<file path="config.mk">
export PLATFORM = ihp-sg13g2
export DESIGN_NAME = spi_bus_arbiter_flat
export DESIGN_NICKNAME = d
export VERILOG_FILES = /design/src/rtl/spi_bus_arbiter_if.sv /design/src/rtl/spi_bus_arbiter.sv /design/src/flat_wrapper.sv
export SDC_FILE = /design/constraint.sdc
export NUM_CORES = 1
export LEC_CHECK = 0
export BUFFER_PORTS_ARGS = -buffer_cell sg13g2_buf_2
export CELL_PAD_IN_SITES_DETAIL_PLACEMENT = 1
export CELL_PAD_IN_SITES_GLOBAL_PLACEMENT = 1
export CORE_UTILIZATION = 46
export CTS_CLUSTER_DIAMETER = 120
export DETAILED_ROUTE_END_ITERATION = 8
export PLACE_DENSITY_LB_ADDON = 0.1
export SLEW_MARGIN = 20
export SYNTH_ARGS = -nofsm -noshare
export SYNTH_HDL_FRONTEND = slang
export SYNTH_SLANG_ARGS = --single-unit
</file>
<file path="constraint.sdc">
create_clock -name clk -period 1.78 [get_ports clk]
set_input_delay 0.178 -clock clk [delete_from_list [all_inputs] [get_ports clk]]
set_output_delay 0.178 -clock clk [all_outputs]
set_load 0.01 [all_outputs]
</file>
<file path="src/rtl/spi_bus_arbiter_if.sv">
// spi_bus_arbiter_if: bundles the requester-side and board-side SPI signals of the arbiter
interface spi_bus_arbiter_if #(
  parameter int N_REQ = 3
);
  localparam int OW = $clog2(N_REQ);
  logic [N_REQ-1:0] req;
  logic [N_REQ-1:0] grant;
  logic [N_REQ-1:0] other_busy;
  logic [N_REQ-1:0] req_sclk;
  logic [N_REQ-1:0] req_mosi;
  logic [N_REQ-1:0] req_csn;
  logic [N_REQ-1:0] timeout_err;
  logic [OW-1:0]    owner;
  logic             sclk;
  logic             mosi;
  logic             CSn;
  logic             clr_err;
  modport master (
    output req, req_sclk, req_mosi, req_csn, clr_err,
    input  grant, other_busy, sclk, mosi, CSn, owner, timeout_err
  );
  modport slave (
    input  req, req_sclk, req_mosi, req_csn, clr_err,
    output grant, other_busy, sclk, mosi, CSn, owner, timeout_err
  );
endinterface

</file>
<file path="src/rtl/spi_bus_arbiter.sv">
// spi_bus_arbiter: round-robin owner of a shared SPI bus with CSn guard gap and hold watchdog
module spi_bus_arbiter #(
  parameter int N_REQ      = 3,
  parameter int GAP_CYCLES = 2,
  parameter int MAX_HOLD   = 255
) (
  input logic              clk,
  input logic              rstn,
  spi_bus_arbiter_if.slave bus
);
  localparam int OW = $clog2(N_REQ);
  localparam int HW = $clog2(MAX_HOLD + 1);
  localparam int GW = $clog2(GAP_CYCLES + 1);
  typedef enum logic [1:0] {IDLE, GRANT, GAP} state_t;
  state_t           state;
  logic [N_REQ-1:0] grant;
  logic [N_REQ-1:0] lockout;
  logic [N_REQ-1:0] timeout_err;
  logic [N_REQ-1:0] eligible;
  logic [N_REQ-1:0] tmo_vec;
  logic [OW-1:0]    owner;
  logic [OW-1:0]    sel;
  logic [OW-1:0]    j;
  logic [HW-1:0]    hold_cnt;
  logic [GW-1:0]    gap_cnt;
  logic             tmo;
  assign eligible = bus.req & ~lockout;
  assign tmo      = state == GRANT && bus.req[owner] && hold_cnt == HW'(MAX_HOLD);
  assign tmo_vec  = tmo ? N_REQ'(1) << owner : '0;
  assign bus.grant       = grant;
  assign bus.other_busy  = ~grant;
  assign bus.owner       = owner;
  assign bus.timeout_err = timeout_err;
  assign bus.sclk        = |(bus.req_sclk & grant);
  assign bus.mosi        = |(bus.req_mosi & grant);
  assign bus.CSn         = ~|(~bus.req_csn & grant);
  // round-robin pick: scan from farthest to nearest after owner so the nearest eligible wins
  always_comb begin
    sel = owner;
    j   = owner;
    for (int k = N_REQ; k > 0; k--) begin
      j   = OW'((int'(owner) + k) % N_REQ);
      sel = eligible[j] ? j : sel;
    end
  end
  // arbitration FSM: grant, hold watchdog, guard gap, sticky errors and lockout
  always_ff @(posedge clk) begin
    if (!rstn) begin
      state       <= IDLE;
      grant       <= '0;
      owner       <= OW'(N_REQ - 1);
      hold_cnt    <= '0;
      gap_cnt     <= '0;
      timeout_err <= '0;
      lockout     <= '0;
    end else begin
      lockout     <= (lockout & bus.req) | tmo_vec;
      timeout_err <= (bus.clr_err ? '0 : timeout_err) | tmo_vec;
      case (state)
        IDLE: if (|eligible) begin
          grant    <= N_REQ'(1) << sel;
          owner    <= sel;
          hold_cnt <= '0;
          state    <= GRANT;
        end
        GRANT: if (!bus.req[owner] || tmo) begin
          grant   <= '0;
          gap_cnt <= '0;
          state   <= GAP;
        end else begin
          hold_cnt <= hold_cnt == HW'(MAX_HOLD) ? hold_cnt : hold_cnt + 1'b1;
        end
        GAP: begin
          gap_cnt <= gap_cnt + 1'b1;
          state   <= gap_cnt == GW'(GAP_CYCLES - 1) ? IDLE : GAP;
        end
        default: state <= IDLE;
      endcase
    end
  end
endmodule

</file>
<file path="src/flat_wrapper.sv">
// flat-port wrapper written by rule: the top's interface ports become plain ports
module spi_bus_arbiter_flat 
#(
  parameter int N_REQ      = 3,
  parameter int GAP_CYCLES = 2,
  parameter int MAX_HOLD   = 255
)
  (clk, rstn, bus_req, bus_req_sclk, bus_req_mosi, bus_req_csn, bus_clr_err, bus_grant, bus_other_busy, bus_sclk, bus_mosi, bus_CSn, bus_owner, bus_timeout_err);
  spi_bus_arbiter_if #(.N_REQ(N_REQ)) bus_i ();
  input logic clk;
  input logic rstn;
  input wire logic [$bits(bus_i.req)-1:0] bus_req;
  input wire logic [$bits(bus_i.req_sclk)-1:0] bus_req_sclk;
  input wire logic [$bits(bus_i.req_mosi)-1:0] bus_req_mosi;
  input wire logic [$bits(bus_i.req_csn)-1:0] bus_req_csn;
  input wire logic [$bits(bus_i.clr_err)-1:0] bus_clr_err;
  output wire logic [$bits(bus_i.grant)-1:0] bus_grant;
  output wire logic [$bits(bus_i.other_busy)-1:0] bus_other_busy;
  output wire logic [$bits(bus_i.sclk)-1:0] bus_sclk;
  output wire logic [$bits(bus_i.mosi)-1:0] bus_mosi;
  output wire logic [$bits(bus_i.CSn)-1:0] bus_CSn;
  output wire logic [$bits(bus_i.owner)-1:0] bus_owner;
  output wire logic [$bits(bus_i.timeout_err)-1:0] bus_timeout_err;
  assign bus_i.req = bus_req;
  assign bus_i.req_sclk = bus_req_sclk;
  assign bus_i.req_mosi = bus_req_mosi;
  assign bus_i.req_csn = bus_req_csn;
  assign bus_i.clr_err = bus_clr_err;
  assign bus_grant = bus_i.grant;
  assign bus_other_busy = bus_i.other_busy;
  assign bus_sclk = bus_i.sclk;
  assign bus_mosi = bus_i.mosi;
  assign bus_CSn = bus_i.CSn;
  assign bus_owner = bus_i.owner;
  assign bus_timeout_err = bus_i.timeout_err;
  spi_bus_arbiter #(.N_REQ(N_REQ), .GAP_CYCLES(GAP_CYCLES), .MAX_HOLD(MAX_HOLD)) u_core (.clk(clk), .rstn(rstn), .bus(bus_i));
endmodule
</file>
### Yosys cells after proc, flatten, opt, wreduce, memory -nomap -nowiden

Index checks and enable logic that the tools add are counted.

* add/sub/neg operators: 5
* $lt $le $gt $ge: 4
* shifts and indexed selects: 2
* eq/ne operators: 8
* reduce and logical (&&, ||, !) cells: 17
* div/mod/pow operators: 3
* bitwise operators: 10
* muxes and demuxes: 26

Operators with widths (number)
* 32-bit by 3-bit modulo with 32-bit output, second input constant: 3
* 8-bit two-way mux: 3
* 8-bit one-hot mux with 2 select lines: 1
* 3-bit AND: 5
* 2-bit two-way mux: 7
* 2-bit by 3-bit < comparator with 1-bit output, second input constant: 4
* 3-bit two-way mux: 4
* 3-bit OR reduction: 4
* 3-bit NOT: 3
* 8-bit by 1-bit adder with 8-bit output, second input constant: 1
* 1-bit binary-select mux with 2-bit select: 4
* 8-bit == test, second input constant: 1
* 2-bit by 2-bit adder with 3-bit output, second input constant: 2
* 2-bit != test, second input constant: 3
* 3-bit bitwise OR: 2
* 2-bit one-hot mux with 3 select lines: 1
* 3-bit one-hot mux with 2 select lines: 1
* 2-bit AND reduction: 3
* 1-bit by 2-bit left shift with 3-bit output, first input constant: 2
* 2-bit by 1-bit == test with 1-bit output, second input constant: 2
* 1-bit two-way mux: 4
* 2-bit one-hot mux with 2 select lines: 1
* 4-bit AND reduction: 1
* 2-bit nonzero test: 2
* 9 further kinds: 11

* bits in registers: 23
* input port bits: 15
* output and inout port bits: 14
* word-level logic and storage cells: 82

### Depth between registers and ports, before layout

Gate-level depths: netlist (run 1).

* depth after elaboration: 10
* gate-level depth with buffers: 7
* mapped depth without buffers: 5

### Worst setup path before layout (run 1)

Ideal clock, no wire load.

* kind: register to register
* from: reg u_core.owner[0] (netlist: u_core.bus.owner[0])
* to: reg u_core.hold_cnt[0]
* slack: 0.695 ns
* library setup time: 0.116 ns
* period minus slack after synthesis: 1.085 ns
* cell stages (with the launch flop): 8
* buffers on the path: 2
* required time: 1.664 ns
* arrival: 0.969 ns
* cell sequence: dfrbpq_1 buf_8 mux2_1 mux2_2 a22oi_1 buf_4 mux2_1 and2_1

* cells in the longest elaborated chain, start to end: 7
* elaborated cells between the ends (all ways): 8
* classes of those cells: eq/ne: 1; mux: 2; reduce/logical: 5

RTL lines
* start: declaration: line spi_bus_arbiter.sv:21 `logic [OW-1:0] owner;`
* start signal: assignment: line spi_bus_arbiter.sv:51 `owner <= OW'(N_REQ - 1);`
* start signal: assignment: line spi_bus_arbiter.sv:62 `owner <= sel;`
* 1-bit binary-select mux with 2-bit select (*): line spi_bus_arbiter.sv:28, spi_bus_arbiter.sv:66
* 1-bit two-way mux (implied by the code) (*): line spi_bus_arbiter.sv:28, spi_bus_arbiter.sv:66
* 1-bit logical AND (2 in series): line spi_bus_arbiter.sv:28 `assign tmo = state == GRANT && bus.req[owner] && hold_cnt == HW'(MAX_HOLD);`
* 1-bit logical OR (*): line spi_bus_arbiter.sv:66 `GRANT: if (!bus.req[owner] || tmo) begin`
* 2-bit != test (no line) (*)
* 4-bit AND reduction (no line) (*)
* end signal: assignment: line spi_bus_arbiter.sv:71 `hold_cnt <= hold_cnt == HW'(MAX_HOLD) ? hold_cnt : hold_cnt + 1'b1;`
* end: declaration: line spi_bus_arbiter.sv:24 `logic [HW-1:0] hold_cnt;`

Every way passes the cells marked *; elsewhere a longest branch is shown, timed or not. The select of a mux whose other input is x is not followed.
A chain may end at the register's enable or synchronous reset.

### Worst setup path in the final report (run 1)

* from: reg u_core.hold_cnt[3]
* to: reg u_core.hold_cnt[0]

* cells in the longest elaborated chain, start to end: 5
* elaborated cells between the ends (all ways): 6
* classes of those cells: eq/ne: 3; reduce/logical: 3

RTL lines (line)
* 8-bit == test (*): spi_bus_arbiter.sv:28, spi_bus_arbiter.sv:71
* 1-bit logical AND: spi_bus_arbiter.sv:28
* 1-bit logical OR: spi_bus_arbiter.sv:66
* 2-bit != test (no line)
* 4-bit AND reduction (no line) (*)

Every way passes the cells marked *; elsewhere a longest branch is shown, timed or not.

==> results of run 1 <==
[routing by layer]
| metal | track usage (%) | share of wire [%] | routed length [µm] | up-vias |
|---|---|---|---|---|
| Metal3 | 10.6 | 45 | 2350 | 40 |
| Metal5 | 0 | 0 | 0 | - |
| Metal2 | 16.8 | 52 | 2730 | 585 |
| Metal4 | 0.213 | 2.9 | 153 | 0 |
| Metal1 | - | - | - | 657 |
[path summary, 6_finish.rpt]
path,start,endpoint,cells after the start
worst max-delay path,u_core.hold_cnt[3]$_SDFFE_PN0P_,u_core.hold_cnt[0]$_SDFFE_PN0P_,5
worst min-delay path,bus_req[2],u_core.lockout[2]$_SDFF_PN0_,3
worst max register to register,u_core.hold_cnt[3]$_SDFFE_PN0P_,u_core.hold_cnt[0]$_SDFFE_PN0P_,5
worst min register to register,u_core.hold_cnt[7]$_SDFFE_PN0P_,u_core.hold_cnt[7]$_SDFFE_PN0P_,2
[report_power, final]
part | switching, mW | total, mW | internal, mW
clock | 0.109 | 0.214 | 0.105
sequential | 0.0231 | 0.757 | 0.734
combinational | 0.120 | 0.201 | 0.0811
total | 0.251 | 1.17 | 0.920
[cells in the mapped netlist (2+ instances only)]
| cell | count |
|---|---|
| nand2b_1 | 10 |
| dfrbpq_1 | 23 |
| and4_1 | 3 |
| nand2_1 | 10 |
| a221oi_1 | 2 |
| and2_1 | 6 |
| nor3_1 | 2 |
| mux2_1 | 2 |
| nand3b_1 | 3 |
| or3_1 | 2 |
| nor2b_1 | 8 |
| a21oi_1 | 23 |
| buf_1 | 2 |
| a22oi_1 | 5 |
| nand3_1 | 10 |
| nor2_1 | 7 |
| inv_1 | 11 |
| a21o_1 | 4 |
| o21ai_1 | 13 |
[area by class of cell]
class	instances	area (µm²)	area share, %
repair buffers	31	276	9.66
flip-flops and latches	23	1130	39.5
inverters	11	59.9	2.10
clock buffers	5	72.6	2.54
tie cells	23	167	5.84
clock inverters	1	5.44	0.191
multi-input cells	117	1150	40.2
[cells by family (layout without fill, tap and decap cells)]
kind of cell	count (synthesis)	in the layout	share of synthesized area, %
flip-flops	23	23	46.9
AND/OR/NAND/NOR	66	66	25.7
multiplexers	3	3	2.34
XOR/XNOR	1	1	0.604
buffers and inverters	16	48	5.06
AO/OA/AOI/OAI	47	47	19.2
other	1	23	0.302
[registers in the layout, summed over array words and instances (netlist names)]
register	flops
u_core.bus.grant	3
u_core.bus.owner	2
u_core.bus.timeout_err	3
u_core.gap_cnt	2
u_core.hold_cnt	8
u_core.lockout	3
u_core.state	2
[worst max-delay path, cell delays in order (launching register included)]
cell and delay, ps:
dfrbpq_1 260, and4_1 210, a21oi_1 90, a22oi_1 310, mux2_1 170, and2_1 90
==> impl_metrics.tcl, run 1 <==
set metrics [dict create \
    synthFlopType "dfrbpq_1" \
    drv_slew 0 \
    die_x_um 107 \
    ir_drop_mv 3.03 \
    drcViolationCount 0 \
    core_area_um2 4900 \
    period_share_pct 69.7 \
    yosysUniqueCellTypes 30 \
    fin_tns_setup_ps 0 \
    clockRootBuffer "buf_4" \
    arrival_ps 1320 \
    worst_setup_path_start_kind "flip-flop" \
    avgViaCountPerCell 6.08 \
    place_inst 205 \
    hp-class "in2reg" \
    dp_slack_ps 567 \
    path_clk_slew_ps 40 \
    hold_violations 0 \
    place.gp.congestion 0.474 \
    nets 227 \
    max_freq_mhz 807 \
    drv_fanout 0 \
    post-route-util_pct 58.3 \
    die_h_um 107 \
    clk_latency_ps 190 \
    cts_setup_buffers 0 \
    ant_nets 0 \
    critPathKind "reg2reg" \
    max_slew_margin_pct 85.7 \
    hpwlAfterDp_mm 4.26 \
    synth_cells 157 \
    syn2layout_area_growth_pct 18.8 \
    ys_warn_count 1 \
    power.density_nw_per_um2 410 \
    cts-resized-gates 0 \
    post-route-min-period_ps 1240 \
    grt_usage_pct 6.71 \
    clock_skew_ps 2.05 \
    leakage_nw 110 \
    grt_first_pass_wirelength_mm 8.40 \
    cts_hold_buf 0 \
    rsz0062_at_grt "no" \
    clkSinkCount 23 \
    antennaDiodeCount 0 \
    placed_area_um2 2780 \
    firstDrtPassIters 4 \
    cap_violations 0 \
    status "finished clean" \
    ys_seq_area_share_pct 46.9 \
    stdcell_count 211 \
    ios 29 \
    synth_top_cell_by_area "dfrbpq_1" \
    final_cell_area_um2 2860 \
    hold_slack_ps 180 \
    power_mw 1.17 \
    drt-initial-drc-count 82 \
    synth_top_area_share_pct 46.9 \
    endpoint_kind "flip-flop" \
    path_max_fanout 8 \
    ff2ff_setup_slack_ps 540 \
    rows 18 \
    netlist_area_um2 2400 \
    yosys-top-cells-area "dfrbpq_1 47%, a21oi_1 8.7%, o21ai_1 4.9%" \
    final_cell_mix "28 x buf_2, 23 x a21oi_1, 23 x dfrbpq_1, 23 x tiehi, 13 x o21ai_1" \
    tapCellCount 0 \
    dieArea_um2 11500 \
    io_buffers 28 \
    wl_per_cell_um 24.8 \
    drive_gt1_share_pct 16.6 \
    cts_buffer_depth 2 \
    tightest_slew_ps 358 \
    syn_area_per_cell_um2 15.3 \
    crit_required_ps 1860 \
    setup_ws_ps 540 \
    antenna_found_initial 0 \
    ys_ff_latch 23 \
    start_util_pct 49.1 \
    cts_tree "built" \
    final_common_cell "buf_2" \
    wl_mm 5.23 \
    htree_num_levels 2 \
    grt_pass1_vias 1333 \
    globalRoute.totalOverflow 0 \
    grt_max_degree 9 \
    cts-buffers-inserted 5 \
    fillers 379 \
    num_vias 1282 \
    setup-violations-final 0 \
]
Power figures use the tool's default switching activity.
==> run 2: changes to the inputs <==
Settings changed: CORE_UTILIZATION 46 to 43.
Clock period 1.78 ns to 1.3 ns, I/O delays scaled along.
==> run 2 against run 1 <==
Compared with the run above: fmax is 10% higher; via count is 2.5% lower; largest cell class unchanged; worst setup slack worse by 360 ps; critical path type unchanged; register-to-register slack worse by 360 ps; routed wire length is 0.46% higher; final cell count is 1.4% higher; cell area is 1.3% higher.
==> impl_metrics.tcl, run 2 (synthesized netlist as in run 1, its figures left out) <==
set metrics [dict create \
    firstDrtPassIters 4 \
    nets 230 \
    seqCellArea_um2 1130 \
    critPathMaxStageDelay_ps 240 \
    clockRootBuffer "buf_4" \
    clk_latency_ps 200 \
    final_common_cell "buf_2" \
    fin_tns_setup_ps 0 \
    hp-class "in2reg" \
    hpwlAfterDp_mm 4.26 \
    grt_pass1_vias 1333 \
    wl_mm 5.26 \
    cts_hold_buf 0 \
    drt-initial-drc-count 70 \
    wl_metal2_mm 2.88 \
    drv_slew 0 \
    max_slew_margin_pct 92.0 \
    crit_required_ps 1360 \
    regMostFlops "u_core.hold_cnt" \
    ios 29 \
    cts-resized-gates 0 \
    cap_violations 0 \
    max_freq_mhz 890 \
    htree_num_levels 2 \
    drcViolationCount 0 \
    power.density_nw_per_um2 565 \
    largest_reg_flops 8 \
    worst_path_most_repeated_cell "a21oi_1" \
    period_share_pct 86.4 \
    num_vias 1250 \
    setup-violations-final 0 \
    path_max_fanout 7 \
    cts-buffers-inserted 5 \
    hold_violations 0 \
    clkSinkCount 23 \
    die_h_um 110 \
    rows 19 \
    globalRoute.totalOverflow 0 \
    grt_usage_pct 6.46 \
    drive_gt1_share_pct 16.8 \
    power_mw 1.64 \
    crit_family "simple AND/OR/NAND/NOR gates" \
    antenna_found_initial 0 \
    place.gp.congestion 0.523 \
    multi_input_area_um2 1150 \
    cts_tree "built" \
    cts_buffer_depth 2 \
    core_area_um2 5340 \
    leakage_nw 142 \
    start_util_pct 45.0 \
    post-route-min-period_ps 1120 \
    dr_wl_metal4_um 36 \
    ant_nets 0 \
    avgViaCountPerCell 5.84 \
    endpoint_kind "flip-flop" \
    crit_chain "nand2b_1 > a21oi_1 > and2_1 > nand3b_1 > a21oi_1" \
    grt_max_degree 9 \
    path_clk_slew_ps 40 \
    slowest_stage "dfrbpq_1" \
    worst_setup_path_start_kind "flip-flop" \
    final_cell_mix "28 x buf_2, 23 x a21oi_1, 23 x dfrbpq_1, 23 x tiehi, 13 x o21ai_1" \
    rsz0062_at_grt "no" \
    die_x_um 110 \
    tightest_slew_ps 202 \
    path_buf_inv 0 \
    io_buffers 28 \
    wl_per_cell_um 24.6 \
    post-route-util_pct 54.2 \
    ir_drop_mv 4.91 \
    dieArea_um2 12000 \
    syn2layout_area_growth_pct 20.4 \
    fillers 394 \
    clock_skew_ps 7.21 \
    stdcell_count 214 \
    drv_fanout 0 \
    tapCellCount 0 \
    antennaDiodeCount 0 \
    status "finished clean" \
    critPathKind "reg2reg" \
    arrival_ps 1180 \
    grt_first_pass_wirelength_mm 8.63 \
    place_inst 207 \
    wl_metal3_mm 2.34 \
]
[run 2: cell types whose count changed in the layout (fill, tap and decap cells not counted)]
cell / previous run / this run
buf_8: 0 / 1
buf_1: 3 / 5
[run 2: layer usage]
layer   track usage [%]  share of wire, %
Metal2             17.5                55
Metal4                0              0.68
Metal3             9.41                44
Metal5                0                 0
[run 2: path summary, 6_finish.rpt]
path         cells after the start                         endpoint  slack, ps                            start
max                              5  u_core.hold_cnt[1]$_SDFFE_PN0P_        180     u_core.state[0]$_SDFFE_PN0P_
min                              3     u_core.lockout[2]$_SDFF_PN0_        130                       bus_req[2]
max reg2reg                      5  u_core.hold_cnt[1]$_SDFFE_PN0P_        180     u_core.state[0]$_SDFFE_PN0P_
min reg2reg                      2  u_core.hold_cnt[7]$_SDFFE_PN0P_        300  u_core.hold_cnt[7]$_SDFFE_PN0P_
[run 2: worst register-to-register path: stages, from the launching register on]
cell and delay [ps]:
dfrbpq_1 240, nand2b_1 200, a21oi_1 140, and2_1 210, nand3b_1 120, a21oi_1 90
[run 2: area by class of cell]
cell class / instances / share of cell area [%]
Sequential cell: 23 / 38.9
Clock buffer: 5 / 2.51
Multi-Input combinational cell: 117 / 39.7
Timing Repair Buffer: 34 / 10.8
Clock inverter: 1 / 0.188
Tie cell: 23 / 5.77
Inverter: 11 / 2.07
[run 2: what timing repair did]
action | 4_1_cts | 5_1_grt
endpoints found under the hold margin | 0 | 0
setup buffers | 0 | 1
setup endpoints to repair | 0 | 7
[run 2: stage by stage]
| step | hold WS (ps) | area, µm² | worst slack (ps) |
|---|---|---|---|
| floorplan | 217 | 2560 | 215 |
| global placement | 282 | 2790 | 143 |
| detailed placement | 290 | 2790 | 76.6 |
| CTS | 122 | 2870 | 49.2 |
| global route | 128 | 2890 | 53.7 |
| finish | 127 | 2890 | 177 |
[run 2: power by group]
part,internal [mW],total (mW),switching [mW]
combinational,0.130,0.300,0.171
sequential,1.00,1.04,0.0312
clock,0.144,0.301,0.156
==> run 3: changes to the inputs <==
Settings changed: CORE_UTILIZATION 43 to 39.
Clock period 1.3 ns to 0.95 ns, I/O delays scaled along.
==> run 3 against run 2 <==
Compared with the run above: the run now ends with negative setup slack unresolved; worst setup slack worse by 270 ps; sequential share of layout area down 4.5 points; worst hold slack worse by 25 ps; combinational power up 79%; total power up 44%; global-route usage up 0.14 points; core utilization up 1.4 points; first-iteration DRC count up 43%; final cell count up 18%; clock skew down 1.3 ps; critical endpoint is now u_core.hold_cnt[0]$_SDFFE_PN0P_; largest cell class unchanged; largest power group unchanged.
==> impl_metrics.tcl, run 3 (synthesized netlist as in run 1, its figures left out) <==
set metrics [dict create \
    max_slew_margin_pct 94.3 \
    cp.depth 6 \
    start_util_pct 40.6 \
    drv_fanout 0 \
    nets 269 \
    violations "negative setup slack" \
    place.gp.congestion 0.454 \
    firstDrtPassIters 4 \
    wl_per_cell_um 22.4 \
    clkSinkCount 23 \
    regMostFlops "u_core.hold_cnt" \
    setup-violations-final 17 \
    ant_nets 0 \
    cts_tree "built" \
    largest_reg_flops 8 \
    grt_first_pass_wirelength_mm 9.44 \
    clock_skew_ps 5.87 \
    grt_max_degree 9 \
    clk_latency_ps 190 \
    cts_buffer_depth 2 \
    die_h_um 114 \
    globalRoute.totalOverflow 0 \
    critPathKind "reg2reg" \
    grt_pass1_vias 1468 \
    reg2reg_depth 6 \
    drt-initial-drc-count 100 \
    arrival_ps 1130 \
    ir_drop_mv 9.75 \
    whs_path_depth 3 \
    drive_gt1_share_pct 24.9 \
    worst_setup_path_start_kind "flip-flop" \
    leakage_nw 149 \
    max_freq_mhz 954 \
    crit_family "multiplexers" \
    power.density_nw_per_um2 719 \
    critPathMaxStageDelay_ps 200 \
    cap_violations 0 \
    grt_usage_pct 6.60 \
    path_clk_slew_ps 50 \
    ios 29 \
    period_share_pct 110 \
    clockRootBuffer "buf_4" \
    hp-class "in2reg" \
    post-route-min-period_ps 1050 \
    tightest_slew_ps 143 \
    tapCellCount 0 \
    status "finished, violations left" \
    antennaDiodeCount 0 \
    crit_required_ps 1030 \
    worst_path_most_repeated_cell "mux2_1" \
    cts-buffers-inserted 5 \
    antenna_found_initial 0 \
    final_cell_mix "36 x buf_2, 34 x buf_1, 23 x tiehi, 22 x a21oi_1, 20 x dfrbpq_1" \
    num_vias 1364 \
    core_area_um2 5910 \
    dieArea_um2 12900 \
    path_buf_inv 1 \
    drcViolationCount 0 \
    hold_violations 0 \
    syn2layout_area_growth_pct 36.6 \
    fin_tns_setup_ps -938 \
    hpwlAfterDp_mm 4.76 \
    final_common_cell "buf_2" \
    htree_num_levels 2 \
    post-route-util_pct 55.5 \
    io_buffers 28 \
    setup_ws_ps -98.4 \
    die_x_um 114 \
    avgViaCountPerCell 5.39 \
    drv_slew 0 \
    rsz0062_at_grt "yes" \
    wl_mm 5.67 \
    hold_slack_ps 101 \
    crit_chain "mux2_1 > mux2_2 > a22oi_1 > buf_8 > mux2_1 > and2_1" \
    endpoint_kind "flip-flop" \
    slowest_stage "dfrbpq_2" \
    path_max_fanout 8 \
    rows 20 \
]
## run 3: cell types whose count changed in the layout (fill, tap and decap cells not counted), moves of 3 or more
cell | before | now
buf_1 | 5 | 34
buf_2 | 28 | 36
nor2b_2 | 0 | 4
nor2b_1 | 8 | 4
dfrbpq_1 | 23 | 20
dfrbpq_2 | 0 | 3
## run 3: final cells by class
| class | instances | area [µm²] |
|---|---|---|
| fill | 449 | 2630 |
| clock inverter | 1 | 5.44 |
| inverter | 11 | 61.7 |
| clock buffer | 5 | 72.6 |
| timing repair buffer | 73 | 644 |
| sequential | 23 | 1130 |
| tie | 23 | 167 |
| multi-input combinational | 117 | 1200 |
## run 3: worst paths after layout
check,slack (ps),to,from
setup / recovery,-100,u_core.hold_cnt[0]$_SDFFE_PN0P_,u_core.bus.owner[0]$_SDFFE_PN0P_
hold / removal,100,u_core.gap_cnt[0]$_SDFFE_PN0P_,rstn
setup reg to reg,-100,u_core.hold_cnt[0]$_SDFFE_PN0P_,u_core.bus.owner[0]$_SDFFE_PN0P_
hold reg to reg,310,u_core.lockout[2]$_SDFF_PN0_,u_core.lockout[2]$_SDFF_PN0_
## run 3: where the power goes
group	switching, mW	internal [mW]
logic	0.281	0.257
registers	0.0296	1.38
clock network	0.221	0.198
## run 3: stage by stage
stage	power (mW)	setup slack, ps	std cells	area (µm²)
global route	2.48	-165	253	3280
floorplan	1.69	-101	179	2570
global placement	1.88	-41.7	244	3090
finish	2.36	-98.4	253	3280
CTS	2.37	-98.4	252	3260
detailed placement	1.90	-81.3	244	3090
## run 3: repair_timing
action | CTS | global route
hold endpoints to repair | 0 | 0
resized for setup | 17 | 9
setup buffers | 2 | 2
setup endpoints to repair | 21 | 24
hold buffers | 0 | 0
pin swaps | 12 | 10
## run 3: worst reg2reg max path: stages, from the launching register on
cell,delay [ps]
dfrbpq_2,200
mux2_1,160
mux2_2,150
a22oi_1,130
buf_8,120
mux2_1,90
and2_1,80
## run 3: metal layers
layer | share of wire, % | track usage [%] | vias up | wire, µm
Metal5 | 0 | 0 | - | 0
Metal4 | 1.6 | 0 | 0 | 93
Metal3 | 42 | 9.85 | 20 | 2380
Metal2 | 56 | 17.5 | 606 | 3190
Metal1 | - | - | 738 | -
